<file path="config.mk">
export PLATFORM = ihp-sg13g2
export DESIGN_NAME = hprb_arb2
export DESIGN_NICKNAME = d
export VERILOG_FILES = /design/src/rtl/hprb_arb2.sv
export SDC_FILE = /design/constraint.sdc
export NUM_CORES = 1
export LEC_CHECK = 0
export ABC_CLOCK_PERIOD_IN_PS = 1600
export BUFFER_PORTS_ARGS = -buffer_cell sg13g2_buf_2
export CAP_MARGIN = 20
export CORE_MARGIN = 22
export CORE_UTILIZATION = 32
export DETAILED_ROUTE_END_ITERATION = 12
export SYNTH_ARGS = -nofsm -noshare
export SYNTH_HDL_FRONTEND = slang
export SYNTH_SLANG_ARGS = --single-unit
export TNS_END_PERCENT = 50
</file>
<file path="constraint.sdc">
create_clock -name gch_clk -period 1.6 [get_ports gch_clk]
set_input_delay 0.08 -clock gch_clk [delete_from_list [all_inputs] [get_ports gch_clk]]
set_output_delay 0.08 -clock gch_clk [all_outputs]
set_load 0.02 [all_outputs]
</file>
<file path="src/rtl/hprb_arb2.sv">
// hprb_arb2: two-input round-robin arbiter/sequencer for probe message channels.
//
// Accepts 4-phase req/ack messages from two probe sources and forwards them one
// at a time onto a single output channel. Each granted message is latched, the
// full output handshake is run, and only then is the granted input acked.
//
// Ports:
//   gch_clk, gch_reset      clock, asynchronous active-high reset
//   gch_ready               high from the first edge after reset release
//   rcv0_req/data/ack_out   input channel 0 (req asynchronous, data stable while req)
//   rcv1_req/data/ack_out   input channel 1
//   snd0_req_out/data/ack   output channel (ack asynchronous)
//   cnt0, cnt1              wrapping counts of messages forwarded per input
module hprb_arb2 #(
    parameter int unsigned ASZ    = 8,
    parameter int unsigned DSZ    = 16,
    parameter int unsigned RSZ    = 4,
    parameter int unsigned MSZ    = 2 * ASZ + DSZ + RSZ,
    parameter int unsigned CNT_SZ = 8
) (
    input  logic              gch_clk,
    input  logic              gch_reset,
    output logic              gch_ready,
    input  logic              rcv0_req,
    input  logic [MSZ-1:0]    rcv0_data,
    output logic              rcv0_ack_out,
    input  logic              rcv1_req,
    input  logic [MSZ-1:0]    rcv1_data,
    output logic              rcv1_ack_out,
    output logic              snd0_req_out,
    output logic [MSZ-1:0]    snd0_data,
    input  logic              snd0_ack,
    output logic [CNT_SZ-1:0] cnt0,
    output logic [CNT_SZ-1:0] cnt1
);

    typedef enum logic [1:0] {
        StIdle,
        StSend,
        StDrain,
        StRelease
    } state_e;

    state_e state;
    logic   grant;       // input currently being served
    logic   last_grant;  // input served most recently; loses the next tie

    // Two-flop synchronisers for the asynchronous handshake inputs.
    logic req0_meta, req0_sync;
    logic req1_meta, req1_sync;
    logic ack_meta,  ack_sync;

    always_ff @(posedge gch_clk or posedge gch_reset) begin
        if (gch_reset) begin
            req0_meta <= 1'b0;
            req0_sync <= 1'b0;
            req1_meta <= 1'b0;
            req1_sync <= 1'b0;
            ack_meta  <= 1'b0;
            ack_sync  <= 1'b0;
        end else begin
            req0_meta <= rcv0_req;
            req0_sync <= req0_meta;
            req1_meta <= rcv1_req;
            req1_sync <= req1_meta;
            ack_meta  <= snd0_ack;
            ack_sync  <= ack_meta;
        end
    end

    // Input 1 wins if it is the only requester, or on a tie when input 0 was served last.
    logic pick1;
    logic granted_req;

    always_comb begin
        pick1       = req1_sync && (!req0_sync || !last_grant);
        granted_req = grant ? req1_sync : req0_sync;
    end

    always_ff @(posedge gch_clk or posedge gch_reset) begin
        if (gch_reset) begin
            state        <= StIdle;
            grant        <= 1'b0;
            last_grant   <= 1'b1;
            gch_ready    <= 1'b0;
            rcv0_ack_out <= 1'b0;
            rcv1_ack_out <= 1'b0;
            snd0_req_out <= 1'b0;
            snd0_data    <= '0;
            cnt0         <= '0;
            cnt1         <= '0;
        end else begin
            gch_ready <= 1'b1;
            unique case (state)
                StIdle: begin
                    if (gch_ready && (req0_sync || req1_sync)) begin
                        grant        <= pick1;
                        last_grant   <= pick1;
                        snd0_data    <= pick1 ? rcv1_data : rcv0_data;
                        snd0_req_out <= 1'b1;
                        state        <= StSend;
                    end
                end
                StSend: begin
                    if (ack_sync) begin
                        snd0_req_out <= 1'b0;
                        state        <= StDrain;
                    end
                end
                StDrain: begin
                    // Input is acked only after the sink has fully completed its handshake.
                    if (!ack_sync) begin
                        if (grant) begin
                            cnt1         <= cnt1 + 1'b1;
                            rcv1_ack_out <= 1'b1;
                        end else begin
                            cnt0         <= cnt0 + 1'b1;
                            rcv0_ack_out <= 1'b1;
                        end
                        state <= StRelease;
                    end
                end
                StRelease: begin
                    if (!granted_req) begin
                        rcv0_ack_out <= 1'b0;
                        rcv1_ack_out <= 1'b0;
                        state        <= StIdle;
                    end
                end
                default: state <= StIdle;
            endcase
        end
    end

endmodule
</file>
* Word-level counts from Yosys, hierarchy flattened
Cells that the tools add are included.
** Word-level totals
- Flip-flop bits (word level) :: 66
- Bits of input ports :: 77
- Word-level logic and storage cells :: 62
- Output and inout bits :: 56
** Operators by class
- Multiplexer cells :: 17
- Equality and inequality tests :: 9
- Add/subtract/negate cells :: 2
- Bitwise gates (word level) :: 2
- Reductions and logical operators :: 16
** Operators with widths (count)
- $mux 36 :: 1
- $add 8x1->8 const B :: 2
- $ne 2x2->1 const B :: 6
- $reduce_and 4->1 :: 3
- $reduce_and 3->1 :: 3
- $mux 1 :: 8
- $mux 2 :: 4
- $pmux 2 s4 :: 1
- $pmux 1 s2 :: 3
- $eq 2x2->1 const B :: 2
- $reduce_bool 2->1 :: 2
- $eq 2x1->1 const B :: 1
- $logic_and 1x1->1 :: 2
- $logic_not 1->1 :: 2
- $logic_not 2->1 :: 1
- $logic_or 1x1->1 :: 2
- $not 1->1 :: 2
- $reduce_and 2->1 :: 1

* Longest topological paths before layout
Gate-level depths: netlist of run 1.
- Word-level depth :: 4
- Mapped depth :: 6
- Depth with buffers taken out :: 4

* Worst setup path before layout of run 1
OpenSTA, ideal clock, no wires.
- Path kind :: reg2reg
- Start :: reg cnt0[1]
- End :: reg cnt0[7]
- Stages on the path, launching flop included :: 5
- Clock period less this slack :: 0.963 ns
- Path slack :: 0.637 ns
- Library setup time :: 0.124 ns
- Data required time :: 1.476 ns
- Buffers on the path :: 0
- Data arrival time :: 0.839 ns
- Cell sequence :: dfrbpq_1 > nand4_1 > nor4_2 > nand4_1 > xnor2_1
** Between the ends
- Longest elaborated chain between the ends :: 1
** Ends and longest elaborated chain
- from (decl) :: line 33 : output logic [CNT_SZ-1:0] cnt0,
- from (signal assigned) :: line 117 : cnt0 <= cnt0 + 1'b1;
- $add 8x1->8 :: line 117
No other way between the ends.
A chain may end at the register's enable or synchronous reset.

* Worst setup path after layout of run 1
- Start :: reg state[1]
- End :: reg snd0_data[31]
** Between the ends
- Longest elaborated chain between the ends :: 2
** Ends and longest elaborated chain
- from (decl) :: line 44 : state_e state;
- from (signal assigned) :: line 82 : state <= StIdle;
- from (signal assigned) :: line 101 : state <= StSend;
- from (signal assigned) :: line 107 : state <= StDrain;
- $logic_not 2->1 :: line 94 : unique case (state)
- $reduce_and 2->1 (no line)
- to (signal assigned) :: line 99 : snd0_data <= pick1 ? rcv1_data : rcv0_data;
- to (decl) :: line 31 : output logic [MSZ-1:0] snd0_data,
No other way between the ends.

==> impl_metrics.json, run 1 <==
{
  "grt_max_degree": 17,
  "insertion_delay_ns": 0.33,
  "hp-class": "input pin to asynchronous set/reset pin",
  "finalHoldViolCount": 0,
  "status": "complete, but fails checks",
  "root_buffer": "buf_4",
  "yosys_warnings": 1,
  "min_period_ns": 1.48,
  "wl_metal2_um": 7860,
  "powerDensity_mw_per_mm2": 782,
  "drive_above_1_share_pct": 31.3,
  "area_growth_pct": 57.2,
  "endpoint_kind": "register",
  "syn_nets": 336,
  "setup_violations": 0,
  "antenna_cells": 0,
  "cp.required_ns": 1.80,
  "cts_buffer_depth": 2,
  "slew_viol_final": 0,
  "portBuffers": 132,
  "tightest_slew_ns": 0.234,
  "clock_sinks": 66,
  "final_common_cell": "buf_2",
  "num-nets-final": 583,
  "ioPinCount": 133,
  "syn_avg_cell_area_um2": 19.8,
  "drt-pass1-iter-count": 4,
  "syn_area_mm2": 0.00514,
  "viasPerCell": 5.26,
  "crit_fanout": 8,
  "synth_seq_area_share_pct": 63.0,
  "ys_ff_latch": 66,
  "tns_ns": 0,
  "rsz0062_at_grt": "false",
  "ys_types": 26,
  "place_congestion": 0.549,
  "vias": 2724,
  "gr-total-overflow": 0,
  "ir_worst_vdd_mv": 16.5,
  "antenna_found_initial": 0,
  "grt_pass1_vias": 2827,
  "die_h_um": 171,
  "start_util_pct": 32.6,
  "rows": 33,
  "p_leak_uw": 0.549,
  "drt_iter0_drc": 99,
  "skew_ns": 0.00668,
  "antenna_left": 0,
  "wl_metal3_um": 5490,
  "route.metal4.wl_um": 312,
  "core_area_mm2": 0.0157,
  "drc": 0,
  "tapcell.inserted": 0,
  "die_w_um": 171,
  "timing.fmax_mhz": 674,
  "syn_inst": 259,
  "final_util_pct": 51.3,
  "crit_type": "register to register",
  "grt_pass1_wl_um": 20400,
  "violations": "fanout limit",
  "htreeDepth": 4,
  "fin_area_mm2": 0.00808,
  "hpwlAfterDp_um": 9940,
  "wl_per_cell_um": 26.4,
  "arrival_ns": 1.69,
  "die_area_mm2": 0.0291,
  "place_area_mm2": 0.00633,
  "cts_made_buffers": 17,
  "worst_hold_slack_ns": 0.0543,
  "path_clk_slew_ns": 0.03,
  "drv_cap": 0,
  "drv_fanout": 1,
  "cts_tree": "done",
  "fin_crit_sh_pct": 92.8,
  "track_usage_pct": 6.38,
  "wl_um": 13700,
  "relSlewSlack_pct": 90.7,
  "mostFrequentLayoutCells": "buf_2, nand2_1, dlygate4sd3_1, dfrbpq_1, a22oi_1",
  "cp-start-kind": "register"
}
routing by layer:
| metal | vias to the layer above | global-route usage (%) | share of wire, % |
|---|---|---|---|
| Metal4 | 0 | 0 | 2.3 |
| Metal1 | 1449 | - | - |
| Metal3 | 53 | 9.41 | 40 |
| Metal2 | 1222 | 17.0 | 58 |
| Metal5 | - | 0 | 0 |
per-stage QoR:
stage	std cells	setup WS, ns	power [µW]
final	518	0.115	6320
after floorplan	259	0.158	4150
after CTS	514	0.0157	6350
after global routing	518	0.0147	6640
after global placement	407	0.391	4770
after detailed placement	408	0.282	4820
flip-flops by register name, indices dropped and copies added, names as in the netlist, 2 cells and up:
signal / count
state: 2
cnt1: 8
snd0_data: 36
cnt0: 8
timing repair:
item,CTS,global route
hold endpoints to repair,39,0
hold buffers,75,0
resized for setup,0,4
setup buffers,0,4
setup endpoints to repair,0,20
power breakdown:
part	total (µW)	switching, µW	internal, µW
Sequential	3350	275	3080
Combinational	1700	886	815
Clock	1260	485	778
Total	6320	1650	4670
cell families after synthesis:
family                 synth area share [%]
AO/OA/AOI/OAI                          9.94
XOR/XNOR                               4.52
buffers and inverters                  5.51
flip-flops                             63.0
other                                 0.141
AND/OR/NAND/NOR                        16.9
critical path, cell delays in order (launching register included):
cell           delay (ns)
dfrbpq_1             0.24
nor2_2               0.11
and4_2               0.23
buf_4                0.14
buf_2                0.13
a22oi_1              0.09
nand2_1              0.05
dlygate4sd3_1        0.37
final timing paths:
kind                                start            end  slack [ns]  cells past startpoint
worst min-delay path            gch_reset  snd0_data[11]        0.05                      2
worst max-delay path             state[1]  snd0_data[31]        0.12                      7
min in group gch_clk            req0_meta      req0_sync        0.19                      0
max in group asynchronous       gch_reset   snd0_data[2]        1.04                      4
worst max register to register   state[1]  snd0_data[31]        0.12                      7
worst min register to register  req0_meta      req0_sync        0.19                      0
cell type report:
cell class / count / area (µm²)
Fill cell: 872 / 7670
Inverter: 8 / 43.5
Sequential cell: 66 / 3230
Tie cell: 1 / 7.26
Timing Repair Buffer: 241 / 2700
Clock inverter: 14 / 76.2
Multi-Input combinational cell: 171 / 1620
Clock buffer: 17 / 392
synth_stat cells:
library cell	count	area share, %
a21oi_1	6	1.1
nand2_1	80	11
nand3b_1	1	0.25
buf_1	1	0.14
inv_1	8	0.85
nand3_1	5	0.88
and4_1	2	0.57
nand2b_1	2	0.35
or2_1	1	0.18
buf_4	4	1.1
a22oi_1	37	7.8
nor3_1	1	0.18
buf_8	7	3.2
and2_1	1	0.18
dfrbpq_1	66	63
o21ai_1	6	1.1
nor2_1	2	0.28
nor2b_1	1	0.18
nor4_2	1	0.42
or3_1	1	0.25
buf_2	1	0.18
xor2_1	4	1.1
xnor2_1	12	3.4
nor3_2	2	0.64
nand4_1	6	1.3
tiehi	1	0.14
Note: power is estimated with default switching activity, not from simulation.
==> run 2: changes to the inputs <==
CORE_UTILIZATION = 41   (was 32)
PLACE_DENSITY = 0.7   (was not set)
SLEW_MARGIN = 5   (was not set)
==> run 2 against run 1 <==
Effect of this change: the run still ends with fanout limit unresolved; via count increased by 0.22%; sequential share of layout area decreased by 0.14 points; critical endpoint is now snd0_data[19]; worst setup slack got worse by 0.045 ns; wire length decreased by 2.0%.
==> impl_metrics.json, run 2 (synthesized netlist as in run 1, its figures left out) <==
{
  "clock_sinks": 66,
  "antenna_cells": 0,
  "min_period_ns": 1.53,
  "r2r_cells": 7,
  "path_depth": 7,
  "reg2reg_slack_ns": 0.07,
  "antenna_found_initial": 0,
  "violations": "fanout limit",
  "pre_cts_slack_ns": 0.392,
  "tns_ns": 0,
  "reg_top3": "snd0_data (36), cnt0 (8), cnt1 (8)",
  "hp-class": "register to register",
  "drt-pass1-iter-count": 4,
  "largest_register_ffs": 36,
  "endpoint_kind": "register",
  "mostFrequentLayoutCells": "buf_2, nand2_1, dlygate4sd3_1, dfrbpq_1, a22oi_1",
  "track_usage_pct": 7.62,
  "p_leak_uw": 0.331,
  "rsz0062_at_grt": "false",
  "crit_buf_inv": 3,
  "drc": 0,
  "antenna_left": 0,
  "core_area_mm2": 0.0123,
  "final_common_cell": "buf_2",
  "crit_fanout": 8,
  "start_util_pct": 41.9,
  "viasPerCell": 5.24,
  "fillers": 594,
  "grt_max_degree": 17,
  "die_h_um": 156,
  "die_w_um": 156,
  "skew_ns": 0.00284,
  "tightest_slew_ns": 0.281,
  "r2r_end": "snd0_data[19]",
  "rows": 29,
  "cts_buffer_depth": 2,
  "grt_pass1_wl_um": 20200,
  "powerDensity_mw_per_mm2": 768,
  "wl_um": 13400,
  "insertion_delay_ns": 0.33,
  "placedCellCount": 411,
  "portBuffers": 132,
  "fin_crit_sh_pct": 95.6,
  "cts_tree": "done",
  "root_buffer": "buf_4",
  "area_growth_pct": 57.8,
  "status": "complete, but fails checks",
  "tapcell.inserted": 0,
  "slowest_delay_ns": 0.40,
  "cp_top_family": "buffers and inverters",
  "arrival_ns": 1.74,
  "setup_ws_ns": 0.0709,
  "ir_worst_vdd_mv": 9.32,
  "crit_end": "snd0_data[19]",
  "vias": 2730,
  "die_area_mm2": 0.0243,
  "hpwlAfterDp_um": 9450,
  "setup_violations": 0,
  "multi_input_area_mm2": 0.00162,
  "seq_area_mm2": 0.00323,
  "htreeDepth": 4,
  "cp.required_ns": 1.81,
  "wl_per_cell_um": 25.7,
  "gr-total-overflow": 0,
  "hp-start": "ack_meta",
  "place_congestion": 0.560,
  "timing.fmax_mhz": 654,
  "ioPinCount": 133,
  "num-nets-final": 586,
  "finalHoldViolCount": 0,
  "path_clk_slew_ns": 0.03,
  "drv_fanout": 1,
  "relSlewSlack_pct": 88.8,
  "slew_viol_final": 0,
  "startpoint": "state[1]",
  "drt_iter0_drc": 121,
  "drv_cap": 0,
  "crit_chain": "nor2_1, and4_2, buf_4, buf_1, a22oi_1, dlygate4sd3_1, nand2_1",
  "cp_slowest_cell": "dlygate4sd3_1",
  "r2r_start": "state[1]",
  "cts_made_buffers": 17,
  "drive_above_1_share_pct": 30.7,
  "grt_pass1_vias": 2908,
  "fin_cells": 521,
  "crit_type": "register to register",
  "worst_hold_slack_ns": 0.192,
  "regMostFlops": "snd0_data",
  "cp-start-kind": "register"
}
## run 2: per-layer routing
metal	wire (µm)	track usage, %	part of all wire, %
Metal2	7750	20.5	58
Metal4	324	0.306	2.4
Metal3	5320	10.9	40
Metal5	0	0	0
## run 2: area by class of cell
class | instances | share of cell area (%)
Clock buffer | 17 | 4.84
Clock inverter | 14 | 0.940
Inverter | 8 | 0.537
Multi-Input combinational cell | 171 | 19.9
Sequential cell | 66 | 39.9
Tie cell | 1 | 0.0895
Timing Repair Buffer | 244 | 33.8
## run 2: how the worst min path moves through the flow
| stage | to | cells past startpoint | slack (ns) |
|---|---|---|---|
| floorplan | ack_meta | 0 | 0.11 |
| global placement | req0_meta | 1 | 0.17 |
| detailed placement | req0_meta | 1 | 0.17 |
| CTS | ack_sync | 0 | 0.19 |
| global route | ack_sync | 0 | 0.19 |
| finish | ack_sync | 0 | 0.19 |
## run 2: through the flow
stage                     utilization [%]  total power (µW)  cell area [µm²]
final                                66.1              6230             8100
after global routing                 66.1              6530             8100
after CTS                            65.9              6260             8080
after detailed placement             51.9              4810             6370
after global placement               51.9              4770             6370
after floorplan                         -              4150             5140
## run 2: what timing repair did
item	CTS	global route
endpoints found under the setup margin	0	20
setup buffers	0	3
endpoints found under the hold margin	40	0
gates resized for setup	0	4
hold buffers	76	0
## run 2: report_power, final
part	switching (µW)	internal (µW)
clock	472	778
combinational	869	759
sequential	268	3080
total	1610	4620
==> run 3: changes to the inputs <==
ABC_CLOCK_PERIOD_IN_PS = 1800   (was 1600)
CTS_BUF_LIST = sg13g2_buf_16   (was not set)
clock period = 1.8 ns   (was 1.6 ns; I/O delays follow)
==> run 3 against run 2 <==
Effect of this change: combinational power fell by 23%; wire length shrank 13%; sequential power fell by 11%; largest cell class unchanged; core utilization is 7.3 points lower; critical path type unchanged; the flow still finishes with violations (fanout limit); sequential cell count is the same; critical path depth fell by 1; maximum frequency increased by 19%.
==> impl_metrics.json, run 3 (synthesized netlist as in run 1, its figures left out) <==
{
  "fillers": 667,
  "setup_violations": 0,
  "clock_sinks": 66,
  "fin_cells": 441,
  "path_clk_slew_ns": 0.02,
  "min_period_ns": 1.28,
  "root_buffer": "buf_16",
  "fin_crit_sh_pct": 71.3,
  "drt-pass1-iter-count": 4,
  "hold_buffers": 3,
  "grt_pass1_vias": 2491,
  "post_cts_resized": 0,
  "hpwlAfterDp_um": 9470,
  "die_area_mm2": 0.0243,
  "ioPinCount": 133,
  "rsz0062_at_grt": "false",
  "switchingPower_uw": 1510,
  "crit_type": "register to register",
  "place_congestion": 0.568,
  "cp-start-kind": "register",
  "tightest_slew_ns": 0.335,
  "insertion_delay_ns": 0.21,
  "crit_fanout": 8,
  "slew_viol_final": 0,
  "pwr-share-comb_pct": 20.4,
  "p_leak_uw": 0.368,
  "htreeDepth": 4,
  "num-nets-final": 506,
  "antenna_left": 0,
  "reg_top3": "snd0_data (36), cnt0 (8), cnt1 (8)",
  "powerDensity_mw_per_mm2": 853,
  "pre_cts_slack_ns": 0.527,
  "drv_cap": 0,
  "area_growth_pct": 40.4,
  "ir_worst_vdd_mv": 8.47,
  "skew_ns": 0.00378,
  "hp-class": "input pin to register",
  "start_util_pct": 41.9,
  "antenna_found_initial": 0,
  "violations": "fanout limit",
  "relSlewSlack_pct": 86.6,
  "tns_ns": 0,
  "drv_fanout": 1,
  "placedCellCount": 407,
  "cp.required_ns": 1.89,
  "arrival_ns": 1.37,
  "track_usage_pct": 6.69,
  "vias": 2374,
  "cts_tree": "done",
  "p_seq_share_pct": 48.4,
  "fin_area_mm2": 0.00721,
  "tapcell.inserted": 0,
  "wl_um": 11700,
  "regMostFlops": "snd0_data",
  "grt_max_degree": 17,
  "timing.fmax_mhz": 779,
  "rows": 29,
  "place_area_mm2": 0.00631,
  "endpoint_kind": "register",
  "antenna_cells": 0,
  "p_int_uw": 4630,
  "cts_buffer_depth": 2,
  "viasPerCell": 5.38,
  "grt_pass1_wl_um": 17700,
  "gr-total-overflow": 0,
  "largest_register_ffs": 36,
  "wl_per_cell_um": 26.5,
  "mostFrequentLayoutCells": "buf_2, nand2_1, dfrbpq_1, a22oi_1, buf_1",
  "cts_made_buffers": 17,
  "drt_iter0_drc": 112,
  "finalHoldViolCount": 0,
  "die_w_um": 156,
  "drc": 0,
  "die_h_um": 156,
  "portBuffers": 132,
  "clock_power_share_pct": 31.2,
  "switching_share_pct": 24.6,
  "drive_above_1_share_pct": 35.6,
  "final_common_cell": "buf_2",
  "cts_setup_buffers": 0,
  "setup_ws_ns": 0.516,
  "core_area_mm2": 0.0123,
  "status": "complete, but fails checks"
}
run 3: worst max-delay path: stages (launching register included):
cell and delay (ns):
dfrbpq_1 0.23, nor2_1 0.14, and4_1 0.25, buf_1 0.19, buf_1 0.19, a22oi_1 0.11, nand2_1 0.05
run 3: path summary, 6_finish.rpt:
path	cells past startpoint	endpoint	startpoint	slack [ns]
min reg2reg	0	req1_sync	req1_meta	0.19
min	3	snd0_data[2]	rcv1_data[2]	0.07
min in group asynchronous	2	snd0_data[10]	gch_reset	0.22
max in group asynchronous	4	cnt0[5]	gch_reset	1.12
max	6	snd0_data[10]	state[1]	0.52
max reg2reg	6	snd0_data[10]	state[1]	0.52
run 3: power groups by stage:
stage	clock network, µW	registers, µW	logic (µW)
after global placement	0	2970	1250
after global routing	2000	3030	1390
final	1920	2980	1250
after detailed placement	0	2990	1280
after floorplan	0	3230	463
after CTS	1940	2980	1280
run 3: metal layers:
metal	vias to the layer above	global-route usage (%)	wire [µm]
Metal5	-	0	0
Metal4	0	0	45
Metal3	15	9.96	4870
Metal2	1064	17.8	6790
Metal1	1295	-	-
run 3: final cells by class:
class | instances | area [µm²] | area share (%)
sequential | 66 | 3230 | 44.8
multi-input combinational | 171 | 1610 | 22.4
timing repair buffer | 164 | 1470 | 20.3
clock buffer | 17 | 771 | 10.7
clock inverter | 14 | 76.2 | 1.06
inverter | 8 | 43.5 | 0.604
tie | 1 | 7.26 | 0.101
run 3: metrics by stage:
step	hold WS (ns)	util (%)	total power (µW)
after floorplan	0.122	-	3690
after global placement	0.182	51.5	4230
after detailed placement	0.183	51.5	4260
after CTS	0.0580	58.8	6210
after global routing	0.0570	58.8	6410
final	0.0731	58.8	6150
